## config.mk

```make
export PLATFORM = ihp-sg13g2
export DESIGN_NAME = add_result_accumulator
export DESIGN_NICKNAME = d
export VERILOG_FILES = /design/src/rtl/add_result_accumulator.sv
export SDC_FILE = /design/constraint.sdc
export NUM_CORES = 1
export LEC_CHECK = 0
export BUFFER_PORTS_ARGS = -buffer_cell sg13g2_buf_2
export CORE_MARGIN = 24
export CORE_UTILIZATION = 41
export DETAILED_ROUTE_END_ITERATION = 6
export PLACE_DENSITY = 0.6
export SETUP_SLACK_MARGIN = 0.1
export SYNTH_ARGS = -nofsm -noshare
export SYNTH_HDL_FRONTEND = slang
export SYNTH_SLANG_ARGS = --single-unit
```

## constraint.sdc

```tcl
create_clock -name clk -period 2.5 [get_ports clk]
set_clock_uncertainty 0.15 [all_clocks]
set_input_delay 0.25 -clock clk [delete_from_list [all_inputs] [get_ports clk]]
set_output_delay 0.25 -clock clk [all_outputs]
set_load 0.02 [all_outputs]
```

## src/rtl/add_result_accumulator.sv

```systemverilog
// Sums BATCH {cout,sum} beats from the carry-select adder, counts carry-outs,
// and offers the batch total downstream on a valid/ready handshake.
module add_result_accumulator #(
  parameter  int N     = 8,
  parameter  int BATCH = 4,
  localparam int ACC_W = N + 1 + $clog2(BATCH),
  localparam int CNT_W = $clog2(BATCH + 1)
) (
  input  logic             clk,
  input  logic             rst,
  input  logic             clear,
  input  logic             in_valid,
  output logic             in_ready,
  input  logic [N-1:0]     sum,
  input  logic             cout,
  output logic             out_valid,
  input  logic             out_ready,
  output logic [ACC_W-1:0] acc,
  output logic [CNT_W-1:0] carry_cnt,
  output logic [CNT_W-1:0] beat_cnt,
  output logic             dbg_state_o
);

  // Handshakes: a beat moves when in_valid & in_ready at a rising edge;
  // a result moves when out_valid & out_ready at a rising edge. Both ready/valid
  // outputs depend only on registered state, never on the partner's signals.
  typedef enum logic {ACCUM = 1'b0, HOLD = 1'b1} state_t;

  state_t           state_q, state_d;
  logic [ACC_W-1:0] acc_q, acc_d;
  logic [CNT_W-1:0] carry_q, carry_d;
  logic [CNT_W-1:0] beat_q, beat_d;
  logic [ACC_W-1:0] beat_ext;

  assign beat_ext = {{(ACC_W - N - 1){1'b0}}, cout, sum};

  always_ff @(posedge clk or posedge rst) begin
    if (rst) begin
      state_q <= ACCUM;
      acc_q   <= '0;
      carry_q <= '0;
      beat_q  <= '0;
    end else begin
      state_q <= state_d;
      acc_q   <= acc_d;
      carry_q <= carry_d;
      beat_q  <= beat_d;
    end
  end

  always_comb begin
    state_d = state_q;
    acc_d   = acc_q;
    carry_d = carry_q;
    beat_d  = beat_q;
    if (clear) begin
      // Abort drops any beat or result that would otherwise move this edge.
      state_d = ACCUM;
      acc_d   = '0;
      carry_d = '0;
      beat_d  = '0;
    end else begin
      case (state_q)
        ACCUM: begin
          if (in_valid) begin
            acc_d   = acc_q + beat_ext;
            carry_d = carry_q + CNT_W'(cout);
            beat_d  = beat_q + CNT_W'(1);
            if (beat_q == CNT_W'(BATCH - 1)) state_d = HOLD;
          end
        end
        HOLD: begin
          if (out_ready) begin
            state_d = ACCUM;
            acc_d   = '0;
            carry_d = '0;
            beat_d  = '0;
          end
        end
        default: state_d = ACCUM;
      endcase
    end
  end

  assign in_ready    = (state_q == ACCUM);
  assign out_valid   = (state_q == HOLD);
  assign acc         = acc_q;
  assign carry_cnt   = carry_q;
  assign beat_cnt    = beat_q;
  assign dbg_state_o = state_q;

endmodule

```

==> results of run 1 <==
[critical path, stage by stage (launching register included)]
cell             delay (ps)
sg13g2_dfrbpq_1         260
sg13g2_nand2_1          100
sg13g2_a21oi_1          220
sg13g2_nor3_1            90
sg13g2_or2_1            120
sg13g2_nor4_1           180
sg13g2_mux2_1           200
sg13g2_a21o_1           100
[synth_stat cells]
library cell and number:
sg13g2_buf_1 5, sg13g2_nand2_1 19, sg13g2_inv_1 12, sg13g2_and2_1 3, sg13g2_nor3_2 2, sg13g2_buf_8 1, sg13g2_nand3_1 9, sg13g2_nand4_1 8
sg13g2_buf_4 1, sg13g2_or2_1 5, sg13g2_nor2b_1 4, sg13g2_a21o_1 4, sg13g2_a22oi_1 2, sg13g2_or2_2 1, sg13g2_dfrbpq_1 18, sg13g2_a21oi_2 1
sg13g2_xor2_1 8, sg13g2_or3_1 1, sg13g2_a21oi_1 4, sg13g2_and3_1 2, sg13g2_o21ai_1 17, sg13g2_nor3_1 9, sg13g2_xnor2_1 3, sg13g2_nand2b_1 4
sg13g2_nor2_1 20, sg13g2_mux2_1 4, sg13g2_nor4_1 1, sg13g2_or4_1 2
[worst max path at each step]
stage                     slack [ps]  cells after the start  endpoint
after detailed placement         880                      8    acc[5]
final                            980                      7    acc[8]
after global placement           900                      8    acc[7]
after global routing             870                      7    acc[5]
after floorplan                 1010                      8    acc[8]
after CTS                       1000                      7    acc[8]
[registers in the layout (all words and copies together) (netlist names)]
| register | count |
|---|---|
| carry_cnt | 3 |
| acc | 11 |
| dbg_state_o | 1 |
| beat_cnt | 3 |
[metal layers]
layer / share of wire, % / vias up / track usage (%)
Metal1: - / 670 / -
Metal2: 53 / 562 / 11.0
Metal3: 46 / 14 / 7.67
Metal4: 1.1 / 0 / 0
Metal5: 0 / - / 0
[through the flow]
step                worst slack [ps]  area [um^2]  cells  util (%)  hold WS, ps
global route                     874         2700    211      49.8          117
CTS                              998         2700    211      49.8          107
global placement                 895         2610    204      48.3          178
floorplan                       1010         2330    170         -          207
finish                           978         2700    211      49.8          115
detailed placement               879         2610    204      48.3          179
[kinds of logic (layout without fill, tap and decap cells)]
group / count (synthesis) / count (layout) / synth area share [%]
xor+xnor: 11 / 11 / 6.85
compound gates: 28 / 28 / 11.9
mux: 4 / 4 / 3.11
simple gates: 90 / 90 / 34.3
buf+inv: 19 / 60 / 5.99
flops: 18 / 18 / 37.8
[layout make-up]
cell class / instances / area (um^2) / share of cell area, %
Sequential cell: 18 / 882 / 32.7
Multi-Input combinational cell: 133 / 1310 / 48.6
Timing Repair Buffer: 41 / 357 / 13.2
Inverter: 12 / 65.3 / 2.42
Clock inverter: 2 / 10.9 / 0.403
Clock buffer: 5 / 72.6 / 2.69
[power by group]
part	switching [W]	internal, W
logic	0.0000828	0.0000611
clock network	0.0000663	0.0000758
registers	0.0000208	0.000420
total	0.000170	0.000557
==> parameters.txt, run 1 <==
Parameter                              Value

Place
  Routability congestion estimate from global placement    roughly 0.55
  Buffers added on ports    33
  HPWL after detailed placement    4000 um

Global route
  Initial antenna violation count    0
  Largest net degree at the start of global routing    9
  First-pass GRT wire length    roughly 8000 um
  Vias in the first global route    1278
  Total gr overflow    0
  Total GRT Usage    under 10%

Floorplan
  I/O pin cnt    34
  Row Count    19
  Vertical die dimension    123 um
  Core region area    5410 um^2
  Die Area    ~15000 um^2
  N_taps    0
  Die span in x    123 um
  Effective utilization at floorplan    between 40% and 50%

STA
  Maximum achievable frequency    657 MHz
  Final cycle utilization of the critical path    60.9%
  Post-layout min period    1520 ps
  Max transition margin    90.1%
  Slew Viols, Final    0
  Count of endpoints failing setup in the final report    0
  Max-fanout violation count    0
  RSZ-0062 raised after global routing    no
  Final-report hold violation count    0
  Fin Setup TNS    0 ps
  Worst-Margin Slew    248 ps

Finish
  Fill cells    334
  Antenna cells    0
  Top library cells by usage in the layout, fill and taps aside    33 x sg13g2_buf_2, 20 x sg13g2_nor2_1, 19 x sg13g2_nand2_1
  Most common cell after layout, fill and taps aside    sg13g2_buf_2
  Net count, final    roughly 230
  Share of post-route cells with drive strength above 1    19.9%
  Synth-to-layout area growth    15.7%

Routing
  Vias    1246
  Metal2 WL    approximately 2600 um
  Number of violations reported at the end of detailed-routing iteration 0    68
  Drt via density    5.91
  Drt drc    0
  Wire per inst    23.3 um
  Detailed Route WL    around 5000 um
  Iteration count of the initial detailed-routing pass    4
  Antenna-violating nets left    0
  Routed wire length on Metal3    2250 um
  Routed wire length on Metal4    53 um

Power
  Reported leakage power    180 nW
  Total power density per cell area    270 nW/um^2
  Worst-case vdd ir drop    3.44 mV
  Post-layout power    slightly above 0.0007 W

Clock tree
  Hold-fix buffers, CTS    0
  Total setup buffers inserted after CTS    0
  Clk buf depth    2
  Number of buffers created by CTS    5
  CTS H-Tree Depth    2
  CTS clock-pin slew for the worst setup and hold paths    40 ps
  Resized cells post-CTS    0
  Clock latency on the worst-skew pair    190 ps
  Clock tree root driver cell    sg13g2_buf_4
  Clock sink count    18
  TritonCTS clock tree    done

Synth
  Synthesized cell area    2330 um^2
  Mapped Cells    170
  Synth cell types    28
  Seq/Total Area, Yosys    37.8%
  Cell accounting for the most synthesized area    sg13g2_dfrbpq_1
  Number of flip-flops and latches in the synthesized netlist    18
  Fraction of synthesized cell area taken by the top area cell type    37.8%
  Leading cell types by total area after synthesis    sg13g2_dfrbpq_1 38%, sg13g2_o21ai_1 6.6%, sg13g2_nor2_1 6.2%, sg13g2_nand2_1 5.9%, sg13g2_xor2_1 5.0%
  Synth Area per Inst    roughly 14 um^2
  Count of synthesis-stage warnings from yosys    1
  Net Count, Synth    184

Critical path
  CP startpoint kind    flop
  Arrival time of the worst setup path    1450 ps
  Worst reg-to-reg path cell count    7
  Category of the critical setup timing path    flop to flop
  Crit Path Max Fanout    8
  Startpoint of the most critical setup path    acc[5]
  Critical R2R Capture    acc[8]
  Launching point of the worst reg2reg path    acc[5]
  Critical path data required time    2430 ps
  Register-to-Register Setup Slack    around 980 ps
  Crit end category    flop

Status
  Outcome    complete, no violations

Worst hold path
  Min-Delay Path Depth    3
  Terminating pin of the worst hold path    dbg_state_o
  Class of the most critical hold timing path    input port to flop
  Startpoint of the tightest hold check path    in_valid

Flow run
  Max-cap violations    0
No activity file was read; power rests on OpenSTA's default activity.
==> run 2: changes to the inputs <==
- ABC_AREA: unset -> 1
- PLACE_DENSITY: 0.6 -> 0.63
- clock period: 2.5 -> 1.5 ns (I/O delays scaled with it)
==> run 2 against run 1 <==
The flow now finishes with violations (setup timing). Final area shrank 5.0%. Sequential share of layout area grew 1.9 points. Clock power grew 37%. Fmax shrank 2.7%. Critical endpoint is now acc[10]. Area after synthesis shrank 18%. Cell count grew 1.4%. Sequential cell count is the same. Wire length shrank 7.9%. Via count shrank 8.7%. Setup slack lost 1000 ps. Largest power group unchanged. Utilization grew 9.1 points. Critical path type unchanged.
==> parameters.txt, run 2 <==
Parameter                              Value

Status
  Violations in the final reports    setup timing
  Outcome    complete, but fails checks (was complete, no violations)

Synth
  Fraction of synthesized cell area taken by the top area cell type    46.4% (was 37.8%)
  Net Count, Synth    152 (was 184)
  Mapped Cells    138 (was 170)
  Prevailing post-synth register cell    sg13g2_dfrbpq_1 (unchanged)
  Cell accounting for the most synthesized area    sg13g2_dfrbpq_1 (unchanged)
  Number of flip-flops and latches in the synthesized netlist    18 (unchanged)
  Synth cell types    19 (was 28)
  Leading cell types by total area after synthesis    sg13g2_dfrbpq_1 46%, sg13g2_nand2_1 7.6%, sg13g2_o21ai_1 7.2%, sg13g2_a21oi_1 6.7%, sg13g2_inv_1 6.0% (was sg13g2_dfrbpq_1 38%, sg13g2_o21ai_1 6.6%, sg13g2_nor2_1 6.2%, sg13g2_nand2_1 5.9%, sg13g2_xor2_1 5.0%)
  Synth Area per Inst    13.8 um^2 (was 13.7 um^2)
  Count of synthesis-stage warnings from yosys    1 (unchanged)
  Top cells by instance count after synthesis    21 x sg13g2_inv_1, 20 x sg13g2_nand2_1, 18 x sg13g2_dfrbpq_1, 15 x sg13g2_o21ai_1, 14 x sg13g2_a21oi_1 (was 20 x sg13g2_nor2_1, 19 x sg13g2_nand2_1, 18 x sg13g2_dfrbpq_1, 17 x sg13g2_o21ai_1, 12 x sg13g2_inv_1)
  Seq/Total Area, Yosys    46.4% (was 37.8%)
  Synthesized cell area    1900 um^2 (was 2330 um^2)
  Most repeated cell in the gate-level netlist after synthesis    sg13g2_inv_1 (was sg13g2_nor2_1)

Clock tree
  Clk buf depth    2 (unchanged)
  Number of buffers created by CTS    5 (unchanged)
  TritonCTS clock tree    done (unchanged)
  Clock sink count    18 (unchanged)
  CTS H-Tree Depth    2 (unchanged)
  Clock latency on the worst-skew pair    190 ps (about the same)
  CTS clock-pin slew for the worst setup and hold paths    70 ps (was 40 ps)
  Clock tree root driver cell    sg13g2_buf_2 (was sg13g2_buf_4)

Global route
  Vias in the first global route    1157 (was 1278)
  Initial antenna violation count    0 (unchanged)
  GR Layer Usage Metal2    12.0% (was 11.0%)
  Metal4 track utilization from global routing    0.615% (was 0%)
  Highest-utilization routing layer at the global route stage    Metal2 (unchanged)
  Total gr overflow    0 (unchanged)
  Global-route Metal3 utilization    6.40% (was 7.67%)
  First-pass GRT wire length    6910 um (was 8020 um)
  Largest net degree at the start of global routing    9 (unchanged)
  Total GRT Usage    4.56% (was 4.57%)

Routing
  Antenna-violating nets left    0 (unchanged)
  Iteration count of the initial detailed-routing pass    4 (unchanged)
  Number of violations reported at the end of detailed-routing iteration 0    81 (was 68)
  Vias    1137 (was 1246)
  Drt drc    0 (unchanged)
  Drt via density    5.31 (was 5.91)
  Detailed Route WL    4530 um (was 4910 um)
  Wire per inst    21.1 um (was 23.3 um)

Place
  HPWL after detailed placement    3200 um (was 4000 um)
  Placed Cells incl. Taps    177 (was 204)
  Buffers added on ports    33 (unchanged)
  Routability congestion estimate from global placement    0.502 (was 0.551)

Finish
  Most common cell after layout, fill and taps aside    sg13g2_buf_2 (unchanged)
  Antenna cells    0 (unchanged)
  Net count, final    227 (was 225)
  Share of post-route cells with drive strength above 1    28.0% (was 19.9%)
  Top library cells by usage in the layout, fill and taps aside    42 x sg13g2_buf_2, 32 x sg13g2_buf_1, 23 x sg13g2_inv_1 (was 33 x sg13g2_buf_2, 20 x sg13g2_nor2_1, 19 x sg13g2_nand2_1)
  Synth-to-layout area growth    34.7% (was 15.7%)
  Number of flip-flops in the largest register    11 (unchanged)
  Final std cells w/o fill    214 (was 211)
  Post-route core utilization    58.9% (was 49.8%)

STA
  Maximum achievable frequency    640 MHz (was 657 MHz)
  Worst-Margin Slew    193 ps (was 248 ps)
  Count of endpoints failing setup in the final report    6 (was 0)
  Max transition margin    92.3% (was 90.1%)
  Worst path setup slack after routing    -63.1 ps (was 978 ps)
  Final cycle utilization of the critical path    104% (was 60.9%)
  Post-layout min period    1560 ps (was 1520 ps)
  RSZ-0062 raised after global routing    yes (was no)
  Slew Viols, Final    0 (unchanged)
  Max-fanout violation count    0 (unchanged)
  Final-report hold violation count    0 (unchanged)

Critical path
  Launching point of the worst reg2reg path    acc[1] (was acc[5])
  Crit end category    flop (unchanged)
  Category of the critical setup timing path    flop to flop (unchanged)
  Worst reg-to-reg path cell count    16 (was 7)
  Register-to-Register Setup Slack    -60 ps (was 980 ps)
  Worst path max stage delay    210 ps (was 260 ps)
  Crit path top cell by count    sg13g2_nand2_2
  Critical R2R Capture    acc[10] (was acc[8])
  Arrival time of the worst setup path    1490 ps (was 1450 ps)
  CP startpoint kind    flop (unchanged)
  Critical path data required time    1430 ps (was 2430 ps)
  Crit Path Max Fanout    4 (was 8)
  Cell-by-cell trace of the critical path    nor2_2, o21ai_1, nand2_2, nand2_2, buf_1, nand2_2, nand2_2, nand3_1, nand2_2, nand2_2, nand2_2, nand2_2, nand2_2, nand3_1, nand2b_2, nor2b_2 (was nand2_1, a21oi_1, nor3_1, or2_1, nor4_1, mux2_1, a21o_1)
  Critical Path Slowest Stage Cell    sg13g2_dfrbpq_2 (was sg13g2_dfrbpq_1)

Floorplan
  Core region area    4350 um^2 (was 5410 um^2)
  Vertical die dimension    116 um (was 123 um)
  I/O pin cnt    34 (unchanged)
  Die span in x    116 um (was 123 um)
  Row Count    17 (was 19)
  Effective utilization at floorplan    43.7% (was 43.1%)
  Die Area    13500 um^2 (was 15200 um^2)
  N_taps    0 (unchanged)

Worst hold path
  Terminating pin of the worst hold path    carry_cnt[0] (was dbg_state_o)
  Startpoint of the tightest hold check path    cout (was in_valid)
  Class of the most critical hold timing path    input port to flop (unchanged)
  Min-Delay Path Depth    3 (unchanged)

Power
  Worst-case vdd ir drop    3.28 mV (was 3.44 mV)
  Reported leakage power    124 nW (was 180 nW)
  Total power density per cell area    516 nW/um^2 (was 270 nW/um^2)

Flow run
  Max-cap violations    0 (unchanged)
## run 2: cell count changes after synthesis, moves of 4 or more
| cell | before | now |
|---|---|---|
| sg13g2_a21oi_1 | 4 | 14 |
| sg13g2_nand2_2 | 0 | 10 |
| sg13g2_inv_1 | 12 | 21 |
| sg13g2_nor2_1 | 20 | 11 |
| sg13g2_nand4_1 | 8 | 2 |
| sg13g2_nor3_1 | 9 | 4 |
| sg13g2_or2_1 | 5 | 0 |
| sg13g2_mux2_1 | 4 | 0 |
| sg13g2_xor2_1 | 8 | 4 |
## run 2: worst max-delay path, delay by kind of cell, from the launching register on
| kind | cells | cell delay, ps |
|---|---|---|
| AND/OR/NAND/NOR | 14 | 850 |
| flip-flops | 1 | 210 |
| AO/OA/AOI/OAI | 1 | 140 |
| buffers and inverters | 1 | 80 |
## run 2: what timing repair did
action | CTS | global route
endpoints found under the setup margin | 3 | 9
setup buffers | 22 | 5
resized for setup | 1 | 4
pin swaps | 2 | 2
hold buffers | 2 | 0
hold endpoints to repair | 2 | 0
cloned | 0 | 0
## run 2: report_power, final
part           switching [W]  internal [W]
Combinational       0.000198      0.000145
Sequential         0.0000442      0.000740
Clock               0.000117     0.0000779
## run 2: worst max path at each step
stage / start / to / slack, ps / cells after the start
floorplan: acc[0] / acc[10] / 70 / 15
global placement: sum[0] / acc[10] / 40 / 16
detailed placement: sum[0] / acc[10] / 10 / 16
CTS: acc[0] / acc[10] / 60 / 15
global route: acc[1] / acc[3] / -140 / 16
finish: acc[1] / acc[10] / -60 / 16
## run 2: stage by stage
stage / hold slack [ps] / instance area, um^2 / setup WS (ps) / TNS [ps] / total power [W]
after floorplan: 117 / 1910 / 74.1 / 0 / 0.000972
after global placement: 142 / 2250 / 38.6 / 0 / 0.00108
after detailed placement: 144 / 2250 / 14.8 / 0 / 0.00109
after CTS: 17.9 / 2510 / 64.0 / 0 / 0.00131
after global routing: 34.6 / 2560 / -144 / -730 / 0.00138
final: 33.6 / 2560 / -63.1 / -192 / 0.00132
## run 2: cell type report
cell class	count	area (um^2)
fill	254	1790
timing repair buffer	70	593
multi-input combinational	97	904
sequential	18	887
inverter	21	114
clock buffer	6	52.6
clock inverter	2	10.9
## run 2: routing by layer
layer | wire [um] | up-vias
Metal1 | - | 607
Metal5 | 0 | -
Metal3 | 1750 | 33
Metal2 | 2550 | 497
Metal4 | 230 | 0
## run 2: logic make-up after synthesis
logic type | after synthesis | synth area share, %
AOI/OAI and AO/OA | 31 | 15.2
and+or+nand+nor | 62 | 28.6
buffers and inverters | 23 | 6.77
xor gates and xnor gates | 4 | 3.05
DFF | 18 | 46.4
==> run 3: changes to the inputs <==
- CORE_AREA: unset -> 24 24 87 90
- CORE_MARGIN: 24 -> unset
- CORE_UTILIZATION: 41 -> unset
- DIE_AREA: unset -> 0 0 111 114
- PLACE_DENSITY: 0.63 -> 0.73
==> run 3 against run 2 <==
The flow still finishes with violations (setup timing). Total power shrank 1.9%. Fmax about the same. Register-to-register slack about the same. Cell count fell by 2.8%. Wire length is 0.49% higher. Die area decreased by 6.1%. Critical endpoint is now acc[1].
==> parameters.txt, run 3 (synthesis results as in run 2) <==
Parameter                              Value

Status
  Outcome    complete, but fails checks (unchanged)
  Violations in the final reports    setup timing (unchanged)

Finish
  Top library cells by usage in the layout, fill and taps aside    41 x sg13g2_buf_2, 27 x sg13g2_buf_1, 22 x sg13g2_inv_1 (was 42 x sg13g2_buf_2, 32 x sg13g2_buf_1, 23 x sg13g2_inv_1)
  Antenna cells    0 (unchanged)
  Net count, final    222 (was 227)
  Share of post-route cells with drive strength above 1    28.8% (was 28.0%)
  Most common cell after layout, fill and taps aside    sg13g2_buf_2 (unchanged)
  Synth-to-layout area growth    32.3% (was 34.7%)
  Reg area    887 um^2 (unchanged)
  Number of flip-flops in the largest register    11 (unchanged)
  Fill cells    200 (was 254)
  Footprint of the multi-input gates    902 um^2 (was 904 um^2)

STA
  Count of endpoints failing setup in the final report    3 (was 6)
  Final-report hold violation count    0 (unchanged)
  Post-layout min period    1560 ps (about the same)
  Final cycle utilization of the critical path    104% (about the same)
  Worst path setup slack after routing    -63.4 ps (was -63.1 ps)
  Max-fanout violation count    0 (unchanged)
  Slew Viols, Final    0 (unchanged)
  WHS    34.9 ps (was 33.6 ps)
  Fin Setup TNS    -154 ps (was -192 ps)
  Worst-Margin Slew    225 ps (was 193 ps)
  Max transition margin    91.0% (was 92.3%)
  RSZ-0062 raised after global routing    yes (unchanged)
  Maximum achievable frequency    640 MHz (about the same)

Place
  Routability congestion estimate from global placement    0.521 (was 0.502)
  Worst setup slack after placement    -17.5 ps (was 14.8 ps)
  Buffers added on ports    33 (unchanged)
  HPWL after detailed placement    3260 um (was 3200 um)

Clock tree
  Clock sink count    18 (unchanged)
  Clk buf depth    2 (unchanged)
  Number of buffers created by CTS    5 (unchanged)
  CTS H-Tree Depth    2 (unchanged)
  TritonCTS clock tree    done (unchanged)
  CTS clock-pin slew for the worst setup and hold paths    60 ps (was 70 ps)
  Clock latency on the worst-skew pair    190 ps (about the same)
  Clock tree root driver cell    sg13g2_buf_2 (unchanged)

Critical path
  Category of the critical setup timing path    flop to flop (unchanged)
  Worst reg-to-reg path cell count    17 (was 16)
  Cell family with the largest share of critical-path delay    buffers and inverters (was simple AND/OR/NAND/NOR gates)
  Worst path max stage delay    200 ps (was 210 ps)
  Crit path top cell by count    sg13g2_buf_1 (was sg13g2_nand2_2)
  Critical path data required time    1430 ps (about the same)
  Launching point of the worst reg2reg path    acc[0] (was acc[1])
  Critical R2R Capture    acc[1] (was acc[10])
  Critical Path Stages    17 (was 16)
  Crit end category    flop (unchanged)
  CP Buf/Inv Count    13 (was 1)
  Critical Path Slowest Stage Cell    sg13g2_dfrbpq_2 (unchanged)
  Worst setup endpoint    acc[1] (was acc[10])
  Crit Path Max Fanout    2 (was 4)
  Arrival time of the worst setup path    1490 ps (about the same)
  CP startpoint kind    flop (unchanged)
  Register-to-Register Setup Slack    -60 ps (about the same)
  Cell-by-cell trace of the critical path    nand2_2, buf_1, buf_2, buf_1, buf_1, buf_1, buf_1, buf_1, buf_1, buf_1, buf_1, buf_1, buf_2, inv_2, o21ai_1, a21oi_1, a21o_1 (was nor2_2, o21ai_1, nand2_2, nand2_2, buf_1, nand2_2, nand2_2, nand3_1, nand2_2, nand2_2, nand2_2, nand2_2, nand2_2, nand3_1, nand2b_2, nor2b_2)
  Startpoint of the most critical setup path    acc[0] (was acc[1])

Worst hold path
  Class of the most critical hold timing path    input port to flop (unchanged)

Global route
  Total gr overflow    0 (unchanged)
  Largest net degree at the start of global routing    9 (unchanged)
  Vias in the first global route    1098 (was 1157)
  Initial antenna violation count    0 (unchanged)
  First-pass GRT wire length    6840 um (was 6910 um)
  Total GRT Usage    5.02% (was 4.56%)

Floorplan
  Effective utilization at floorplan    50.0% (was 43.7%)
  I/O pin cnt    34 (unchanged)
  Core region area    3800 um^2 (was 4350 um^2)
  Row Count    16 (was 17)
  N_taps    0 (unchanged)
  Die Area    12700 um^2 (was 13500 um^2)
  Vertical die dimension    114 um (was 116 um)
  Die span in x    111 um (was 116 um)

Routing
  Vias    1153 (was 1137)
  Routed wire length on Metal4    234 um (was 230 um)
  Wire per inst    21.9 um (was 21.1 um)
  Antenna-violating nets left    0 (unchanged)
  Detailed Route WL    4550 um (was 4530 um)
  Iteration count of the initial detailed-routing pass    4 (unchanged)
  Routed wire length on Metal3    1830 um (was 1750 um)
  Drt via density    5.54 (was 5.31)
  Metal2 WL    2480 um (was 2550 um)
  Drt drc    0 (unchanged)
  Number of violations reported at the end of detailed-routing iteration 0    68 (was 81)

Power
  Worst-case vdd ir drop    6.20 mV (was 3.28 mV)
  Reported leakage power    94.7 nW (was 124 nW)
  Total power density per cell area    516 nW/um^2 (about the same)

Flow run
  Max-cap violations    0 (unchanged)
[run 3: cell types whose count changed in the layout (fill, tap and decap cells not counted), sizes merged]
cell / before / now
buf: 74 / 68
[run 3: layer usage]
metal / global-route usage (%) / share of wire, %
Metal2: 13.1 / 55
Metal3: 7.73 / 40
Metal4: 0 / 5.1
Metal5: 0 / 0
[run 3: timing repair]
item                                    in CTS  in global routing
gates resized for setup                      0                  7
gates cloned                                 0                  0
hold endpoints to repair                     1                  1
setup buffers                               20                  3
pin swaps                                    3                  8
endpoints found under the setup margin       3                  8
hold buffers                                 1                  1
[run 3: layout make-up]
type	count	share of cell area [%]
flip-flops and latches	18	35.3
repair buffers	65	22.1
multi-input cells	97	35.8
inverters	21	4.61
clock inverters	2	0.433
clock buffers	5	1.80
[run 3: worst min-delay path by stage]
stage,from,end,depth (start not counted)
5_1_grt,cout,carry_cnt[0],3
4_1_cts,sum[0],acc[0],3
6_report,cout,carry_cnt[0],3
3_5_place_dp,beat_cnt[2],beat_cnt[2],1
3_3_place_gp,beat_cnt[2],beat_cnt[2],1
2_1_floorplan,in_valid,dbg_state_o,2
[run 3: per-stage QoR]
stage / power, W / std cells / util, % / cell area [um^2]
6_report: 0.00130 / 208 / 66.2 / 2520
4_1_cts: 0.00129 / 204 / 64.7 / 2460
3_3_place_gp: 0.00108 / 176 / 59.0 / 2240
3_5_place_dp: 0.00109 / 176 / 59.0 / 2240
5_1_grt: 0.00137 / 208 / 66.2 / 2520
2_1_floorplan: 0.000972 / 138 / - / 1910
[run 3: power by group]
part	internal [W]	switching, W	total [W]
clock network	0.0000703	0.000108	0.000179
logic	0.000136	0.000195	0.000331
registers	0.000741	0.0000466	0.000788
total	0.000948	0.000350	0.00130
[run 3: worst register-to-register path, stage by stage, from the launching register on]
cell and delay, ps:
sg13g2_dfrbpq_2 200, sg13g2_nand2_2 40, sg13g2_buf_1 70, sg13g2_buf_2 70
sg13g2_buf_1 60, sg13g2_buf_1 60, sg13g2_buf_1 60, sg13g2_buf_1 60
sg13g2_buf_1 60, sg13g2_buf_1 60, sg13g2_buf_1 70, sg13g2_buf_1 60
sg13g2_buf_1 70, sg13g2_buf_2 90, sg13g2_inv_2 30, sg13g2_o21ai_1 80
sg13g2_a21oi_1 50, sg13g2_a21o_1 110
